<file path="src/rtl/hazard_ctrl.sv">
// hazard_ctrl: stall/flush sequencing for load-use, shared-memory and branch hazards.
module hazard_ctrl #(
  parameter int MEM_WAIT = 2,
  parameter int CNT_W    = 16
) (
  input  logic             Clk,
  input  logic             Rst,
  input  logic [3:0]       IdReadIndex1,
  input  logic [3:0]       IdReadIndex2,
  input  logic             IdUses1,
  input  logic             IdUses2,
  input  logic             ExMemRead,
  input  logic [3:0]       ExRegWriteIndex,
  input  logic             MemAccess,
  input  logic             BranchTaken,
  output logic             PcHold,
  output logic             IfIdHold,
  output logic             IfIdFlush,
  output logic             IdExPause,
  output logic             IdExFlush,
  output logic             Busy,
  output logic [CNT_W-1:0] StallCnt
);
  typedef enum logic [1:0] {S_RUN, S_REPLAY, S_WAIT} state_t;
  // Deferred wait (after a branch) holds all MEM_WAIT cycles in S_WAIT; a direct one spends its first in RUN.
  localparam logic [3:0] WAIT_FULL = 4'(MEM_WAIT);
  localparam logic [3:0] WAIT_RUN  = 4'(MEM_WAIT - 1);
  state_t state_q, state_d;
  logic [3:0] wait_q, wait_d;
  logic [CNT_W-1:0] cnt_q;
  logic lu, pc_hold, ifid_hold, ifid_flush, pause, idex_flush;
  assign lu = ExMemRead & ((IdUses1 & (IdReadIndex1 == ExRegWriteIndex)) |
                           (IdUses2 & (IdReadIndex2 == ExRegWriteIndex)));
  always_comb begin
    state_d    = state_q;
    wait_d     = wait_q;
    pc_hold    = 1'b0;
    ifid_hold  = 1'b0;
    ifid_flush = 1'b0;
    pause      = 1'b0;
    idex_flush = 1'b0;
    case (state_q)
      S_WAIT: begin
        pc_hold    = 1'b1;
        ifid_flush = 1'b1;
        idex_flush = BranchTaken;
        wait_d     = wait_q - 4'd1;
        state_d    = (wait_q <= 4'd1) ? S_RUN : S_WAIT;
      end
      default: begin
        state_d = S_RUN;
        if (BranchTaken) begin
          ifid_flush = 1'b1;
          idex_flush = 1'b1;
          if (MemAccess) begin
            state_d = S_WAIT;
            wait_d  = WAIT_FULL;
          end
        end else if (MemAccess) begin
          pc_hold    = 1'b1;
          ifid_flush = 1'b1;
          wait_d     = WAIT_RUN;
          state_d    = (MEM_WAIT > 1) ? S_WAIT : S_RUN;
        end else if (lu && state_q == S_RUN) begin
          pause     = 1'b1;
          pc_hold   = 1'b1;
          ifid_hold = 1'b1;
          state_d   = S_REPLAY;
        end
      end
    endcase
  end
  always_ff @(posedge Clk or negedge Rst) begin
    if (!Rst) begin
      state_q <= S_RUN;
      wait_q  <= '0;
      cnt_q   <= '0;
    end else begin
      state_q <= state_d;
      wait_q  <= wait_d;
      if (PcHold && cnt_q != '1) cnt_q <= cnt_q + CNT_W'(1);
    end
  end
  assign PcHold    = Rst & pc_hold;
  assign IfIdHold  = Rst & ifid_hold;
  assign IfIdFlush = Rst & ifid_flush;
  assign IdExPause = Rst & pause;
  assign IdExFlush = Rst & idex_flush;
  assign Busy      = Rst & (state_q != S_RUN);
  assign StallCnt  = cnt_q;
endmodule

</file>
<file path="config.mk">
export PLATFORM = asap7
export DESIGN_NAME = hazard_ctrl
export DESIGN_NICKNAME = d
export VERILOG_FILES = /design/src/rtl/hazard_ctrl.sv
export SDC_FILE = /design/constraint.sdc
export NUM_CORES = 1
export LEC_CHECK = 0
export BUFFER_PORTS_ARGS = -buffer_cell BUFx2_ASAP7_75t_R
export CAP_MARGIN = 20
export CORE_ASPECT_RATIO = 1.75
export CORE_MARGIN = 1
export CORE_UTILIZATION = 53
export CORNER = TC
export CTS_CLUSTER_SIZE = 10
export DETAILED_ROUTE_END_ITERATION = 10
export GPL_TIMING_DRIVEN = 0
export PLACE_DENSITY = 0.82
export SLEW_MARGIN = 20
export SYNTH_ARGS = -nofsm -noshare
export SYNTH_HDL_FRONTEND = slang
export SYNTH_SLANG_ARGS = --single-unit
export TNS_END_PERCENT = 1
</file>
<file path="constraint.sdc">
# times in ps, capacitances in fF
create_clock -name Clk -period 403 [get_ports Clk]
set_input_delay 80.6 -clock Clk [delete_from_list [all_inputs] [get_ports Clk]]
set_output_delay 80.6 -clock Clk [all_outputs]
set_load 10 [all_outputs]
</file>
==> run metrics, run 1 <==
final hold vios=0; DRC marker count from the first detailed-route iteration=between 50 and 60; path type of the worst setup path=reg2out; total power of the final layout=0.000296 W; Hold Path Class=in2async; Primary FF master, synth=DFFASRHQNx1_ASAP7_75t_R; required time of the critical path=322 ps; pin count of the biggest net entering global routing=28; upper clock frequency limit=2540 MHz; Worst-Skew Late Latency=48 ps; transition time at the pin with the least slew margin=between 100 and 150 ps; number of max-cap violations=0; worst slew margin relative to its limit=64.8%; count of final max-slew check failures=0; Tmin final=394 ps; final estimated routing congestion in global placement=between 0.5 and 0.6; largest buffer count on any clock path=2; remaining global-route overflow=0; cell-internal power=between 0.00015 and 0.0002 W; crit path cell chain=BUFx3, BUFx6f, AO21x1, OR3x1, BUFx2, AND2x2, BUFx3; combinational group share of total power=54.8%; final setup skew=4.34 ps; CP arrival=between 300 and 400 ps; worst-path fanout max=10; Ys Warns=1; Post-synth ARST share=100%; number of failing setup endpoints in the final timing report=0; number of antenna-violating nets in the routed design=0; register clock-pin slew on the reported worst setup and hold paths=39 ps; DR vias=1587; share of the synthesized area in the top cell type=41.5%; TritonCTS clock tree=done; area used by multi-input combinational logic=10.8 um2; All-Layer GR Usage=8.01%; final layout net count=232; cell area after layout=26.9 um2; sum of net half-perimeters after detailed placement=329 um; post-synthesis cell type count=23; overall die area=between 60 and 70 um2; switching part of the total power=48.2%; post-synthesis cell count=approximately 140; drc violations=0; dominant cell type by count on the critical path=BUFx3_ASAP7_75t_R; core area=35.9 um2; delay of the slowest cell on the worst path=63 ps; share of total power in the clock network=under 10%; Initial Utilization=between 50% and 60%; library cell occupying the most area in the post-synthesis netlist=DFFASRHQNx1_ASAP7_75t_R; run status=finished, final reports clean; Buf+Inv Stages, Crit Path=4; Root Driver=BUFx2_ASAP7_75t_R; final core occ=74.8%; # diodes=0; final routed wirelength across all metal layers=between 400 and 500 um; wire length of the first global-routing pass=~690 um; Worst VDD drop=6.77 mV; sink count of the clock tree=22; Syn Std Cell Area=20.1 um2; width of the chip=6.66 um; unrepaired setup endpoints after global routing=false; slowest CP cell=DFFASRHQNx1_ASAP7_75t_R; Leakage Power=20.0 nW; Die Height=10.1 um; critical path endpoint category=output pin; floorplan row count=29; PwrDens=11000 nW/um2; via count of the first global-routing pass=1658; NetSw=0.000143 W; IO Port Bufs=40; most frequently used cell type in the post-synthesis netlist=INVx1_ASAP7_75t_R; fill cell instance count of the final layout=200; number of optimization iterations in the first detailed-route pass=3; final worst hold slack=40.5 ps; via/cell ratio=just under 6; CP delay by family, top=buffers and inverters; most frequent cells after synthesis=INVx1_ASAP7_75t_R (23), DFFASRHQNx1_ASAP7_75t_R (22), XNOR2x2_ASAP7_75t_R (13); sequential share of the synthesized area=between 40% and 50%; IO Count=41; largest cells by area after synthesis=DFFASRHQNx1_ASAP7_75t_R (41%), XNOR2x2_ASAP7_75t_R (10%), INVx1_ASAP7_75t_R (5.0%); Fin Setup TNS=0 ps; CP startpoint kind=flop; proportion of layout cells with a drive suffix above 1=around two fifths; Layout Area Growth over Synthesis=33.6%; Final Cycle Share=97.8%; H-tree Lvls=1; total cell area at the placement stage=about 26 um2; sequential cell fraction of total power=35.3%; syn avg cell area=0.141 um2; wire per inst=1.51 um; Num CTS Buffers=3; Sequential Area=between 8 and 9 um2; count of state elements after synthesis=22
==> path summary, 6_finish.rpt <==
kind	start	end	slack, ps	depth (start not counted)
max	state_q[0]	PcHold	9	7
max in group asynchronous	Rst	StallCnt[5]	332	1
max reg2reg	StallCnt[0]	StallCnt[5]	50	6
min reg2reg	StallCnt[3]	StallCnt[3]	62	1
min	Rst	StallCnt[15]	40	1
min in group Clk	MemAccess	wait_q[2]	57	3
==> stage by stage <==
| stage | cells | setup WS [ps] |
|---|---|---|
| 5_1_grt | 270 | 0.271 |
| 3_3_place_gp | 262 | -7.74 |
| 4_1_cts | 269 | 1.04 |
| 6_report | 270 | 8.81 |
| 3_5_place_dp | 262 | -9.37 |
| 2_1_floorplan | 164 | 4.78 |
==> layout make-up <==
| cell class | instances | area share (%) |
|---|---|---|
| Multi-Input combinational cell | 92 | 40.0 |
| Timing Repair Buffer | 44 | 12.7 |
| Tap cell | 58 | 6.29 |
| Clock inverter | 1 | 0.271 |
| Buffer | 5 | 1.47 |
| Sequential cell | 22 | 31.0 |
| Inverter | 23 | 3.80 |
| Clock buffer | 3 | 0.814 |
| Tie cell | 22 | 3.58 |
==> worst reg2reg max path: stages, from the launching register on <==
cell                     delay [ps]
DFFASRHQNx1_ASAP7_75t_R          86
OR4x1_ASAP7_75t_R                58
OR5x1_ASAP7_75t_R                67
OR2x2_ASAP7_75t_R                37
NAND2x1_ASAP7_75t_R              31
OR4x1_ASAP7_75t_R                35
XNOR2x1_ASAP7_75t_R              24
==> registers in the layout, summed over array words and instances, names as in the netlist <==
register / count
wait_q: 4
StallCnt: 16
state_q: 2
==> power groups by stage <==
stage	clock, W	combinational [W]	sequential, W
after floorplan	0	0.000129	0.000103
after global placement	0	0.000154	0.000106
after detailed placement	0	0.000156	0.000107
after CTS	0.0000297	0.000161	0.000104
after global routing	0.0000315	0.000168	0.000106
final	0.0000292	0.000162	0.000105
==> cells by family (layout without fill, tap and decap cells) <==
group	Yosys count	in the layout	share of synthesized area (%)
flops	22	22	41.5
other cells	1	22	0.218
compound gates	22	22	11.5
simple gates	52	52	25.3
xor+xnor	18	18	14.7
buf+inv	28	76	6.82
==> cell usage in the layout, fill, tap and decap left out <==
cell / count
DFFASRHQNx1_ASAP7_75t_R: 22
BUFx2_ASAP7_75t_R: 44
OR5x1_ASAP7_75t_R: 3
AO21x1_ASAP7_75t_R: 7
INVx2_ASAP7_75t_R: 1
INVx1_ASAP7_75t_R: 22
OA211x2_ASAP7_75t_R: 1
OR2x2_ASAP7_75t_R: 1
OR3x1_ASAP7_75t_R: 9
AND2x4_ASAP7_75t_R: 1
TIEHIx1_ASAP7_75t_R: 22
NOR3x1_ASAP7_75t_R: 1
NOR2x1_ASAP7_75t_R: 7
BUFx3_ASAP7_75t_R: 6
AND2x2_ASAP7_75t_R: 4
XNOR2x2_ASAP7_75t_R: 13
AND4x1_ASAP7_75t_R: 8
OR4x1_ASAP7_75t_R: 6
OAI21x1_ASAP7_75t_R: 4
INVx3_ASAP7_75t_R: 1
XNOR2x1_ASAP7_75t_R: 5
AO221x1_ASAP7_75t_R: 1
AND5x2_ASAP7_75t_R: 2
NAND2x1_ASAP7_75t_R: 3
AOI21x1_ASAP7_75t_R: 3
AND3x1_ASAP7_75t_R: 3
AND5x1_ASAP7_75t_R: 4
BUFx6f_ASAP7_75t_R: 2
OA21x2_ASAP7_75t_R: 6
==> what timing repair did <==
item | CTS | global route
gates resized for setup | 8 | 2
pin swaps | 0 | 3
endpoints found under the setup margin | 3 | 3
setup buffers | 3 | 1
hold buffers | 0 | 0
==> routing by layer <==
layer,wire (um),part of all wire [%],GRT usage [%]
M6,0,0,0
M2,111,27,14.2
M5,29,7.1,4.17
M3,229,56,18.3
M4,37,9.1,2.00
M7,0,0,0
Power figures use the tool's default switching activity.
==> inputs of run 2 (changes only) <==
--- a/config.mk
+++ b/config.mk
@@ -15,6 +15,7 @@
 export DETAILED_ROUTE_END_ITERATION = 10
 export GPL_TIMING_DRIVEN = 0
 export PLACE_DENSITY = 0.82
+export SETUP_SLACK_MARGIN = 20.0
 export SLEW_MARGIN = 20
 export SYNTH_ARGS = -nofsm -noshare
 export SYNTH_HDL_FRONTEND = slang
==> run 2 against run 1 <==
Compared with the run above:
- count of clock-buffer cells in the layout stayed put
- clock power is 4% higher
- register-to-register slack better by 6 ps
- global-route usage is 0.11 points higher
- final area is 2.6% higher
- worst setup slack better by 2.7 ps
- combinational power is 3% higher
- core utilization is 1.9 points higher
- die area stayed put
- critical path type unchanged
- critical endpoint is now IfIdHold
- largest power group unchanged
==> run metrics, run 2 (synthesis gave the netlist of run 1 again) <==
sink count of the clock tree=22; final routed wirelength across all metal layers=435 um; Buf+Inv Stages, Crit Path=4; Hold Path Class=in2async; Layout Area Growth over Synthesis=37.1%; worst slack at placement=-7.41 ps; fill cell instance count of the final layout=183; number of flip-flops under the largest register name=16; number of antenna-violating nets in the routed design=0; post-layout worst setup margin=11.5 ps; pin count of the biggest net entering global routing=28; Initial Utilization=55.9%; H-tree Lvls=1; DRC marker count from the first detailed-route iteration=54; final hold vios=0; combinational group share of total power=55.3%; sum of net half-perimeters after detailed placement=between 300 and 400 um; Die Height=approximately 10 um; TritonCTS clock tree=done; Tmin final=approximately 390 ps; delay of the slowest cell on the worst path=~82 ps; CP delay by family, top=flip-flops; slowest CP cell=DFFASRHQNx1_ASAP7_75t_R; register clock-pin slew on the reported worst setup and hold paths=roughly 43 ps; final estimated routing congestion in global placement=0.528; run status=finished, final reports clean; Leakage Power=between 20 and 25 nW; dominant cell type by count on the critical path=AND2x4_ASAP7_75t_R; most frequent cells in the layout=BUFx2_ASAP7_75t_R (41), DFFASRHQNx1_ASAP7_75t_R (22), TIEHIx1_ASAP7_75t_R (22), INVx1_ASAP7_75t_R (22), XNOR2x2_ASAP7_75t_R (13); number of failing setup endpoints in the final timing report=0; width of the chip=6.66 um; required time of the critical path=322 ps; DR vias=1630; Num CTS Buffers=3; transition time at the pin with the least slew margin=roughly 120 ps; number of max-cap violations=0; via/cell ratio=~5.9; sequential cell fraction of total power=about a third; path type of the worst setup path=reg2out; cell count of the worst reg-to-reg path=6; largest buffer count on any clock path=2; critical path endpoint category=output pin; overall die area=67.5 um2; number of optimization iterations in the first detailed-route pass=2; wire length of the first global-routing pass=slightly above 700 um; upper clock frequency limit=2550 MHz; CP arrival=311 ps; drc violations=0; Final Cycle Share=between 90% and 100%; core area=35.9 um2; final setup skew=5.85 ps; All-Layer GR Usage=8.12%; IO Count=41; Worst VDD drop=7.15 mV; worst-path fanout max=7; via count of the first global-routing pass=1646; Worst-Skew Late Latency=50 ps; share of total power in the clock network=between 10% and 20%; count of final max-slew check failures=0; IO Port Bufs=40; cell-internal power=between 0.00015 and 0.0002 W; final layout net count=236; switching part of the total power=48.2%; PwrDens=11000 nW/um2; wire per inst=1.59 um; R2R setup slack=56 ps; commonest non-fill, non-tap cell in the layout=BUFx2_ASAP7_75t_R; floorplan row count=29; terminus of the critical flop-to-flop path=StallCnt[14]; CP startpoint kind=flop; unrepaired setup endpoints after global routing=true; worst reg2reg path startpoint=StallCnt[0]; crit path cell chain=INVx2, AND2x4, NOR2x2, OA211x2, BUFx3, AND2x4, BUFx6f, BUFx12f; final core occ=76.7%; proportion of layout cells with a drive suffix above 1=between 40% and 50%; NetSw=around 0.00015 W; remaining global-route overflow=0; # diodes=0; Root Driver=BUFx2_ASAP7_75t_R; worst slew margin relative to its limit=a little over three fifths
run 2: changes by cell type in the layout (fill, tap and decap cells not counted), sizes merged:
cell	change
BUF	+4
run 2: routing by layer:
metal | up-vias | global-route usage [%] | routed length [um]
M1 | 609 | - | -
M2 | 884 | 14.1 | 124
M3 | 107 | 19.7 | 255
M4 | 30 | 1.93 | 34
M5 | 0 | 3.05 | 21
M6 | 0 | 0 | 0
M7 | - | 0 | 0
run 2: worst max path at each step:
stage	slack (ps)	end	cells after the start	from
after detailed placement	-7	IfIdHold	9	ExRegWriteIndex[1]
after global routing	6	IfIdHold	8	state_q[1]
after CTS	16	IfIdHold	8	state_q[0]
after floorplan	30	IfIdHold	7	ExRegWriteIndex[1]
final	11	IfIdHold	8	state_q[1]
after global placement	-6	IfIdHold	9	ExRegWriteIndex[1]
run 2: per-stage QoR:
| stage | cell area (um2) | std cells | total power (W) | hold WS, ps | TNS (ps) |
|---|---|---|---|---|---|
| final | 27.6 | 274 | 0.000303 | 39.2 | 0 |
| after global routing | 27.6 | 274 | 0.000311 | 41.3 | 0 |
| after CTS | 27.2 | 271 | 0.000298 | 42.7 | 0 |
| after detailed placement | 25.7 | 262 | 0.000263 | 63.1 | -8.29 |
| after global placement | 25.7 | 262 | 0.000260 | 62.2 | -5.65 |
| after floorplan | 21.1 | 164 | 0.000232 | 59.4 | 0 |
run 2: cell type report:
cell class / count / area, um2 / area share (%)
buffer: 5 / 0.481 / 1.75
clock buffer: 3 / 0.219 / 0.793
clock inverter: 1 / 0.0729 / 0.264
inverter: 23 / 1.02 / 3.70
multi-input combinational: 92 / 10.9 / 39.5
sequential: 22 / 8.34 / 30.2
tap: 58 / 1.69 / 6.13
tie: 22 / 0.962 / 3.49
timing repair buffer: 48 / 3.89 / 14.1
run 2: worst register-to-register path: cells and delay by family (launching register included):
family / cells / stage delay, ps
xor+xnor: 1 / 24
flops: 1 / 86
simple gates: 5 / 221
run 2: power groups by stage:
stage          sequential (W)  combinational [W]   clock, W
2_1_floorplan        0.000103           0.000129          0
6_report             0.000105           0.000167  0.0000303
3_3_place_gp         0.000106           0.000154          0
3_5_place_dp         0.000107           0.000156          0
5_1_grt              0.000106           0.000173  0.0000320
4_1_cts              0.000105           0.000164  0.0000297
run 2: repair_timing:
| action | CTS | global route |
|---|---|---|
| resized for setup | 16 | 2 |
| setup buffers | 5 | 3 |
| cloned | 0 | 0 |
| hold buffers | 0 | 0 |
| pin swaps | 3 | 3 |
| endpoints found under the setup margin | 3 | 3 |
| endpoints found under the hold margin | 0 | 0 |
